**src/rtl/clk_div_ctrl.sv**
```systemverilog
// clk_div_ctrl: runtime-programmable clock divider, ratio N or N+0.5.
// Ratio updates are handshaked in and only take effect at a sequence
// boundary, so clk_out never shows runt pulses.
// Optional feature macro: CLK_DIV_CTRL_HALF_EN enables the half-integer
// ratios (period-B negedge flops). Without it, half requests are rejected.

module clk_div_ctrl #(
   parameter int CNT_W    = 5,
   parameter int DEF_N    = 4,
   parameter int DEF_HALF = 1
) (
   input  logic             clk_in,
   input  logic             rst,
   input  logic             en,
   input  logic [CNT_W-1:0] cfg_n,
   input  logic             cfg_half,
   input  logic             cfg_valid,
   output logic             cfg_ready,
   output logic             cfg_err,
   output logic             ratio_upd,
   output logic             busy,
   output logic             clk_out
);

   // Sequence counter must hold up to 2N for half mode.
   localparam int CW = CNT_W + 1;

`ifdef CLK_DIV_CTRL_HALF_EN
   localparam logic HALF_EN = 1'b1;
`else
   localparam logic HALF_EN = 1'b0;
`endif

   localparam logic [CNT_W-1:0] RST_N    = CNT_W'(DEF_N);
   localparam logic             RST_HALF = HALF_EN && (DEF_HALF != 0);

   typedef enum logic [1:0] {
      IDLE = 2'd0,
      RUN  = 2'd1,
      PEND = 2'd2,
      STOP = 2'd3
   } state_t;

   state_t           state_q, state_d;
   logic [CW-1:0]    cnt_q, cnt_d;
   logic [CNT_W-1:0] act_n_q, act_n_d;
   logic             act_half_q, act_half_d;
   logic [CNT_W-1:0] shd_n_q, shd_n_d;
   logic             shd_half_q, shd_half_d;
   logic             shd_vld_q, shd_vld_d;
   logic             pos_q, pos_d;
   logic             ext_q, ext_d;
   logic             cfg_err_q, cfg_err_d;
   logic             ratio_upd_q, ratio_upd_d;

   logic accept;
   logic legal;
   logic take;
   logic boundary;

   // Last count value of a sequence: N-1 for integer ratios, 2N for half.
   function automatic logic [CW-1:0] seq_last(input logic [CNT_W-1:0] n,
                                               input logic half);
      logic [CW-1:0] n_ext;
      n_ext = {1'b0, n};
      if (half) seq_last = {n, 1'b0};
      else      seq_last = n_ext - CW'(1);
   endfunction

   // Posedge-domain high length: floor(N/2), or floor((N+1)/2) per half period.
   function automatic logic [CW-1:0] high_len(input logic [CNT_W-1:0] n,
                                               input logic half);
      logic [CW-1:0] n_ext;
      n_ext = {1'b0, n};
      if (half) high_len = (n_ext + CW'(1)) >> 1;
      else      high_len = n_ext >> 1;
   endfunction

   assign cfg_ready = (state_q == IDLE) || (state_q == RUN);
   assign busy      = (state_q != IDLE);
   assign cfg_err   = cfg_err_q;
   assign ratio_upd = ratio_upd_q;

   assign accept   = cfg_valid && cfg_ready;
   assign legal    = (cfg_n >= CNT_W'(2)) && (HALF_EN || !cfg_half);
   assign take     = accept && legal;
   assign boundary = (cnt_q == seq_last(act_n_q, act_half_q));

   // Next-state logic: FSM transitions, ratio/shadow bookkeeping, counter
   // and the posedge half of the output waveform (period A / integer high).
   always_comb begin
      state_d     = state_q;
      cnt_d       = cnt_q;
      act_n_d     = act_n_q;
      act_half_d  = act_half_q;
      shd_n_d     = shd_n_q;
      shd_half_d  = shd_half_q;
      shd_vld_d   = shd_vld_q;
      cfg_err_d   = accept && !legal;
      ratio_upd_d = 1'b0;
      pos_d       = 1'b0;

      case (state_q)
         IDLE: begin
            if (take) begin
               act_n_d     = cfg_n;
               act_half_d  = cfg_half;
               ratio_upd_d = 1'b1;
            end
            if (en) begin
               // Park on the boundary so the next posedge wraps to cnt=0.
               state_d = RUN;
               cnt_d   = seq_last(act_n_d, act_half_d);
            end else begin
               cnt_d = '0;
            end
         end
         RUN: begin
            if (!en) begin
               if (boundary) begin
                  state_d = IDLE;
                  if (take) begin
                     act_n_d     = cfg_n;
                     act_half_d  = cfg_half;
                     ratio_upd_d = 1'b1;
                  end
               end else begin
                  state_d = STOP;
                  if (take) begin
                     shd_n_d    = cfg_n;
                     shd_half_d = cfg_half;
                     shd_vld_d  = 1'b1;
                  end
               end
            end else if (take) begin
               state_d    = PEND;
               shd_n_d    = cfg_n;
               shd_half_d = cfg_half;
               shd_vld_d  = 1'b1;
            end
         end
         PEND, STOP: begin
            if (boundary) begin
               state_d = en ? RUN : IDLE;
               if (shd_vld_q) begin
                  act_n_d     = shd_n_q;
                  act_half_d  = shd_half_q;
                  shd_vld_d   = 1'b0;
                  ratio_upd_d = 1'b1;
               end
            end else if (en) begin
               state_d = shd_vld_q ? PEND : RUN;
            end else begin
               state_d = STOP;
            end
         end
         default: state_d = IDLE;
      endcase

      if (state_q != IDLE) begin
         if ((state_d == IDLE) || boundary) cnt_d = '0;
         else                              cnt_d = cnt_q + CW'(1);
      end

      pos_d = (state_d != IDLE) && (cnt_d < high_len(act_n_d, act_half_d));
   end

   // Posedge state register with asynchronous reset to the default ratio.
   always_ff @(posedge clk_in or posedge rst) begin
      if (rst) begin
         state_q     <= IDLE;
         cnt_q       <= '0;
         act_n_q     <= RST_N;
         act_half_q  <= RST_HALF;
         shd_n_q     <= '0;
         shd_half_q  <= 1'b0;
         shd_vld_q   <= 1'b0;
         pos_q       <= 1'b0;
         cfg_err_q   <= 1'b0;
         ratio_upd_q <= 1'b0;
      end else begin
         state_q     <= state_d;
         cnt_q       <= cnt_d;
         act_n_q     <= act_n_d;
         act_half_q  <= act_half_d;
         shd_n_q     <= shd_n_d;
         shd_half_q  <= shd_half_d;
         shd_vld_q   <= shd_vld_d;
         pos_q       <= pos_d;
         cfg_err_q   <= cfg_err_d;
         ratio_upd_q <= ratio_upd_d;
      end
   end

   // Odd integer N: delay the posedge high by half a cycle for 50% duty.
   always_comb begin
      ext_d = pos_q && act_n_q[0] && !act_half_q;
   end

   // Negedge flop for the odd-N duty extension.
   always_ff @(negedge clk_in or posedge rst) begin
      if (rst) ext_q <= 1'b0;
      else     ext_q <= ext_d;
   end

`ifdef CLK_DIV_CTRL_HALF_EN
   logic perb_q, perb_d;

   // Period B of a half ratio: high on negedges inside cnt N .. N+H-1.
   always_comb begin
      perb_d = (state_q != IDLE) && act_half_q &&
               (cnt_q >= {1'b0, act_n_q}) &&
               (cnt_q < ({1'b0, act_n_q} + high_len(act_n_q, 1'b1)));
   end

   // Negedge flop realising period B, starting at time N+0.5.
   always_ff @(negedge clk_in or posedge rst) begin
      if (rst) perb_q <= 1'b0;
      else     perb_q <= perb_d;
   end

   assign clk_out = pos_q | ext_q | perb_q;
`else
   assign clk_out = pos_q | ext_q;
`endif

endmodule

```
**config.mk**
```make
export PLATFORM = asap7
export DESIGN_NAME = clk_div_ctrl
export DESIGN_NICKNAME = d
export VERILOG_FILES = /design/src/rtl/clk_div_ctrl.sv
export SDC_FILE = /design/constraint.sdc
export NUM_CORES = 1
export LEC_CHECK = 0
export BUFFER_PORTS_ARGS = -buffer_cell BUFx2_ASAP7_75t_R
export CORE_AREA = 1 1 9.9 9.2
export CORNER = BC
export DETAILED_ROUTE_END_ITERATION = 12
export DIE_AREA = 0 0 10.9 10.2
export GPL_TIMING_DRIVEN = 0
export PLACE_DENSITY = 0.63
export SLEW_MARGIN = 10
export SYNTH_ARGS = -nofsm -noshare
export SYNTH_HDL_FRONTEND = slang
export SYNTH_SLANG_ARGS = --single-unit
```
**constraint.sdc**
```tcl
# times in ps, capacitances in fF
create_clock -name clk_in -period 480 [get_ports clk_in]
set_input_delay 96 -clock clk_in [delete_from_list [all_inputs] [get_ports clk_in]]
set_output_delay 96 -clock clk_in [all_outputs]
set_load 1 [all_outputs]
```
==> results.md, run 1 <==
* Status: completed
* Clk Latency, worst-skew pair at 43 ps
* Number of synthesized register bits at 25
* Final Power at 0.6557 mW
* Levels on crit path at 2
* R2R Path End: pos_q
* CTS root buffer: BUFx2
* P per Cell Area at 18,760 mW/mm²
* CP startpoint: ext_q
* Drt drc at 0
* XOR/XNOR share of the synthesized area at 0.06330
* First DRT Iteration DRCs at between 50 and 60
* Complex-gate fraction of the synthesized area at 0.2688
* Leakage at 18.94 nW
* Final Hold Viols at 0
* PortBufs at 14
* Antenna diode count at 0
* Share of layout cells above drive strength 1 at 0.3145
* Commonest non-fill, non-tap cell in the layout: INVx1
* Largest family of logic cells by synthesized area: compound AO/OA/AOI/OAI gates
* Setup TNS at 0 ps
* Die Y at 10.20 µm
* Post-DP HPWL at 503 µm
* Reg2reg start: act_n_q[1]
* Sequential fraction of the synthesis area at 0.3070
* Flop pwr share at 0.214
* Rel. slew slack at 0.5013
* Crit path max fanout at 1
* Critical Path Sink: clk_out
* Placed cells at around 340
* # Post-CTS Setup Buffers at 0
* Core Region at ~72 µm²
* Crit Path Class: register to output pin
* Clock skew at 7.706 ps
* Die Area at around 110 µm²
* IO Pins at 15
* Initial Util at 0.4303
* Max Root-Sink Buffers at 2
* Total routed wirelength at roughly 640 µm
* Vias per cell at 6.752
* Clk sink count at 25
* First drt pass iteration count at 4
* Largest net degree at the start of global routing at 26
* Synthesis Warnings at 1
* GRT Util Overall at 0.07301
* CP max stage cell: DFFASRHQNx1
* H-tree Lvls at 1
* Switching Share at 0.4408
* Slew Viols, Final at 0
* Syn Area/Cell at between 0.1 and 0.15 µm²
* Crit path required time at between 300 and 400 ps
* Int Pwr at approximately 0.37 mW
* Cell area after synthesis at 30.87 µm²
* Top_reg_cell synth: DFFASRHQNx1
* Async set or reset register ratio after synthesis at 1.000
* Vias in the first global route at approximately 2,100
* CP endpoint kind: output pin
* Measured slew at the worst slew-check pin at 159.6 ps
* Fraction of the mapped netlist area in adder cells at 0.004251
* Via Count at 2,316
* CTS tree: done
* Setup-failing EPs final at 0
* Critical Path AT at 351 ps
* Logic gate share of total power at 0.732
* R2R Setup Slk at ~120 ps
* RSZ-0062 raised after global routing: false
* # Max-Cap Violations at 0
* DR WL/cell at 1.875 µm
* Cell count after synthesis at 241
* Min-delay worst type: register to register
* # rows at 30
* Die Width at 10.90 µm
* CP delay by family, top: flip-flops
* Layout net count at approximately 290
* Final hold slack at 46.27 ps
* Post-CTS Resized at 0
* Clk pwr share at 0.054
* Clk pin slew, worst setup/hold paths at 32 ps
* Gpl congestion at about 0.53
* Critical path launch point type: register
* Cell Count, Final, Fillers Out at 343
* Global-route wire length before repair at 1033 µm
* Hold_buf cts at 0
* Max IR drop VDD at roughly 0.0044 V
* Most frequent cells in the layout: INVx1, BUFx2, DFFASRHQNx1, TIEHIx1, AO21x1
* Netlist cell types at between 40 and 50
* Bufs and invs on worst path at 1
* Routed Antenna Nets at 0
* Critical Path, Cell by Cell: NAND2x1 -> BUFx2
* Area grow syn2layout at 13.23%
* P_sw at 0.2890 mW
* Simple-Gate Fraction of Synth Area at 0.2589
* CP peak stage delay at ~41 ps
* FF-to-FF path depth at 12
* Global route total overflow at 0
* Total CTS buffers at 3
per-layer routing:
layer | vias to the layer above | track usage | routed length (µm)
M5 | 0 | 0.01134 | 9
M3 | 109 | 0.1499 | 319
M7 | - | 0 | 0
M4 | 14 | 0.01706 | 48
M1 | 896 | - | -
M2 | 1297 | 0.1738 | 265
M6 | 0 | 0 | 0
worst min path at each step:
stage	start	end	cells past startpoint
after floorplan	shd_vld_q	shd_vld_q	1
after global placement	shd_vld_q	shd_vld_q	1
after detailed placement	shd_vld_q	shd_vld_q	1
after CTS	shd_vld_q	shd_vld_q	1
after global routing	shd_vld_q	shd_vld_q	1
final	shd_vld_q	shd_vld_q	1
power by group through the flow:
stage / registers, mW / clock network, mW / logic [mW]
CTS: 0.141 / 0.0366 / 0.479
detailed placement: 0.143 / 0.00114 / 0.477
global placement: 0.143 / 0.00114 / 0.476
finish: 0.141 / 0.0355 / 0.480
global route: 0.143 / 0.0381 / 0.499
floorplan: 0.140 / 0.00114 / 0.431
cells by family (layout without fill, tap and decap cells):
family	Yosys count	after routing
AND/OR/NAND/NOR	82	82
AO/OA/AOI/OAI	72	72
buffers and inverters	48	66
flip-flops	25	25
XOR/XNOR	12	12
adder cells (fa/ha/maj)	1	1
other	1	25
state kept, by name, summed over array words and instances (netlist names):
register	flops
cnt_q	6
act_n_q	5
shd_n_q	5
state_q	2
act_half_q	1
cfg_err	1
ext_q	1
pos_q	1
ratio_upd	1
shd_half_q	1
shd_vld_q	1
cells in the mapped netlist, types with 2 or more instances:
master / n / area share
OA211x2: 2 / 0.0076
AOI22x1: 3 / 0.014
INVx1: 28 / 0.040
BUFx3: 5 / 0.014
DFFASRHQNx1: 25 / 0.31
BUFx2: 10 / 0.024
OA21x2: 14 / 0.046
AND4x2: 3 / 0.011
OR3x1: 11 / 0.031
AND2x2: 12 / 0.034
NAND2x1: 14 / 0.040
AND4x1: 7 / 0.023
NAND3x1: 2 / 0.010
BUFx6f: 3 / 0.014
OAI21x1: 7 / 0.026
OA222x2: 2 / 0.011
AOI21x1: 5 / 0.019
AOI211x1: 3 / 0.017
NOR2x1: 9 / 0.026
XNOR2x2: 6 / 0.031
XOR2x2: 4 / 0.021
AO32x1: 8 / 0.030
AO21x1: 23 / 0.065
XOR2x1: 2 / 0.011
AND2x4: 2 / 0.0094
AND3x1: 13 / 0.037
OR5x1: 2 / 0.0076
NOR3x1: 3 / 0.016
stage by stage:
step / setup WS, ps / cell area, µm² / util
3_5_place_dp: 67.73 / 34.69 / 0.4835
4_1_cts: 32.27 / 34.95 / 0.4872
3_3_place_gp: 67.92 / 34.69 / 0.4835
2_1_floorplan: 96.74 / 31.92 / -
5_1_grt: 30.06 / 34.95 / 0.4872
6_report: 32.53 / 34.95 / 0.4872
layout make-up:
cell class                      count  area, µm²
Tap cell                           60      1.750
Timing Repair Buffer               14      1.021
Tie cell                           25      1.094
Buffer                             18      1.604
Clock inverter                      2    0.08748
Inverter                           29      1.327
Multi-Input combinational cell    167      18.37
Sequential cell                    25      9.477
Fill cell                         403      36.79
Clock buffer                        3     0.2187
worst register-to-register path, stage delays in order (launching register included):
cell and delay (ps):
DFFASRHQNx1 52, BUFx3 26, AND4x1 27, AOI211x1 13
XNOR2x2 28, AND4x2 33, AOI21x1 22, OR3x2 35
AO32x1 22, OA211x2 29, OR5x1 34, NAND2x1 11
AO32x1 19
(Power assumes the default switching activity.)
==> run 2, diff against run 1 <==
- ABC_AREA: not set -> 1
- CORE_AREA: 1 1 9.9 9.2 -> 1 1 10.6 9.9
- DIE_AREA: 0 0 10.9 10.2 -> 0 0 11.6 10.9
- SETUP_SLACK_MARGIN: not set -> 15.0
==> run 2 against run 1 <==
First-iteration DRC count fell by 66%. Highest routed layer unchanged. Clock power rose by 10%. Clock-buffer cell count did not move. Critical endpoint unchanged. Largest cell class unchanged. Via count rose by 9.5%.
==> results.md, run 2 <==
* Status: completed
* Global route total overflow at 0
* Share of layout cells above drive strength 1 at 0.1988
* Top_reg_cell synth: DFFASRHQNx1
* Max Root-Sink Buffers at 2
* Reg2reg start: act_half_q
* Largest net degree at the start of global routing at 26
* Worst min-delay path startpoint: shd_half_q
* CP startpoint: ext_q
* Commonest non-fill, non-tap cell in the layout: INVx1
* Most frequent cell after synthesis: INVx1
* Cell count after synthesis at 300
* RSZ-0062 raised after global routing: false
* Cell area after synthesis at about 36 µm²
* Die Area at 126.4 µm²
* # fillers at 490
* Hold_buf cts at 0
* Int Pwr at 0.3829 mW
* # rows at 32
* Rel. slew slack at 0.4876
* Antenna diode count at 0
* Layout net count at approximately 350
* Switching Share at 0.5414
* Max FFs per register at 6
* Final Hold Viols at 0
* Netlist cell types at 32
* Initial Util at 0.4387
* P per Cell Area at approximately 21,000 mW/mm²
* CTS root buffer: BUFx2
* H-tree Lvls at 1
* Sequential fraction of the synthesis area at 0.2616
* DR WL/cell at 1.754 µm
* Setup-failing EPs final at 0
* Drt drc at 0
* Via Count at between 2,000 and 3,000
* Core Region at 82.58 µm²
* Max IR drop VDD at 0.006284 V
* First drt pass iteration count at 4
* # Post-CTS Setup Buffers at 0
* Most frequent cells in the layout: INVx1, NOR2x1, NAND2x1
* Crit path required time at ~380 ps
* Leakage at 21.35 nW
* Async set or reset register ratio after synthesis at 1.000
* Slew Viols, Final at 0
* Min-delay worst type: register to register
* Area grow syn2layout at 11.71%
* CP endpoint kind: output pin
* Die Y at roughly 11 µm
* Post-CTS Resized at 0
* Routed Antenna Nets at 0
* Critical path launch point type: register
* Clk Latency, worst-skew pair at 43 ps
* Final hold slack at between 30 and 40 ps
* P_sw at 0.4520 mW
* Number of synthesized register bits at 25
* Total CTS buffers at 3
* Global-route wire length before repair at 1151 µm
* Logic gate share of total power at 0.774
* Vias in the first global route at 2,385
* Biggest regs: cnt_q (6), act_n_q (5), shd_n_q (5)
* Clk sink count at 25
* PortBufs at 14
* Clk pwr share at 0.047
* Measured slew at the worst slew-check pin at 164.0 ps
* Clock skew at 7.945 ps
* Crit path max fanout at 1
* Critical Path AT at 352 ps
* Reg with most FFs: cnt_q
* Vias per cell at between 6 and 7
* Gpl congestion at roughly 0.58
* Commonest cells in the netlist: INVx1, NOR2x1, NAND2x1
* Post-DP HPWL at about 590 µm
* Dominant cell type by area after synthesis: DFFASRHQNx1
* Synthesis Warnings at 1
* Yosys top cell area share at 0.2616
* CTS tree: done
* IO Pins at 15
* Crit Path Class: register to output pin
* Flop pwr share at 0.179
* Synth top area cells: DFFASRHQNx1, NOR2x1, NAND2x1, OAI21x1, AOI21x1
* # Max-Cap Violations at 0
* GRT Util Overall at 0.07088
* Total routed wirelength at 712 µm
* Die Width at 11.60 µm
* Syn Area/Cell at roughly 0.12 µm²
* Setup TNS at 0 ps
* First DRT Iteration DRCs at 18
* Clk pin slew, worst setup/hold paths at 38 ps
==> run 2: cell count changes after synthesis, sizes merged, moves of 7 or more <==
| cell | change |
|---|---|
| NOR2 | +38 |
| AOI21 | +14 |
| AND4 | -10 |
| BUF | -7 |
| NAND3 | +9 |
| NAND2 | +30 |
| AND2 | -8 |
| INV | +20 |
| OR3 | -11 |
| OAI21 | +17 |
==> run 2: path summary, 6_finish.rpt <==
path | endpoint | slack [ps] | cells past startpoint
hold reg to reg | shd_half_q | 40 | 1
setup reg to reg | pos_q | 112 | 18
hold / removal | shd_half_q | 40 | 1
min in group asynchronous | shd_n_q[2] | 90 | 2
max in group asynchronous | ext_q | 123 | 2
setup / recovery | clk_out | 32 | 2
==> run 2: cells by family (layout without fill, tap and decap cells) <==
group	count (synthesis)	in the layout	synth area share
flip-flops	25	25	0.2616
AND/OR/NAND/NOR	125	125	0.3533
XOR/XNOR	11	11	0.04909
buffers and inverters	61	79	0.09577
AO/OA/AOI/OAI	77	77	0.2390
other	1	25	0.001207
==> run 2: layout make-up <==
class                           instances  area, µm²  share of cell area
Buffer                                 11      1.196             0.02954
Clock buffer                            3     0.2187            0.005403
Clock inverter                          2     0.1312            0.003242
Inverter                               49      2.231             0.05512
Multi-Input combinational cell        213      23.24              0.5742
Sequential cell                        25      9.477              0.2341
Tap cell                               64      1.866             0.04611
Tie cell                               25      1.094             0.02702
Timing Repair Buffer                   14      1.021             0.02522
==> run 2: metrics by stage <==
stage                     cells  power (mW)  instance area (µm²)  utilization  setup slack, ps
after floorplan             324      0.7349                37.28            -            96.74
after global placement      402      0.7967                40.17       0.4864            77.88
after detailed placement    402      0.8003                40.17       0.4864            76.32
after CTS                   406      0.8377                40.47       0.4901            30.59
after global routing        406      0.8700                40.47       0.4901            27.45
final                       406      0.8349                40.47       0.4901            32.23
==> run 2: critical path, stage by stage (launching register included) <==
cell         delay (ps)
DFFASRHQNx1          41
NAND2x1               9
BUFx2                15
==> run 2: metal layers <==
layer	wire (µm)	track usage	vias up	share of wire
M7	0	0	-	0
M1	-	-	1009	-
M3	345	0.1392	83	0.48
M6	0	0	0	0
M5	17	0.01680	0	0.024
M4	37	0.01171	19	0.052
M2	311	0.1768	1425	0.44
==> run 2: power groups by stage <==
stage                     logic [mW]  registers, mW  clock network [mW]
after floorplan                0.587          0.147             0.00114
after global placement         0.644          0.152             0.00114
after detailed placement       0.647          0.152             0.00114
after CTS                      0.648          0.150              0.0400
after global routing           0.677          0.152              0.0419
final                          0.646          0.150              0.0391
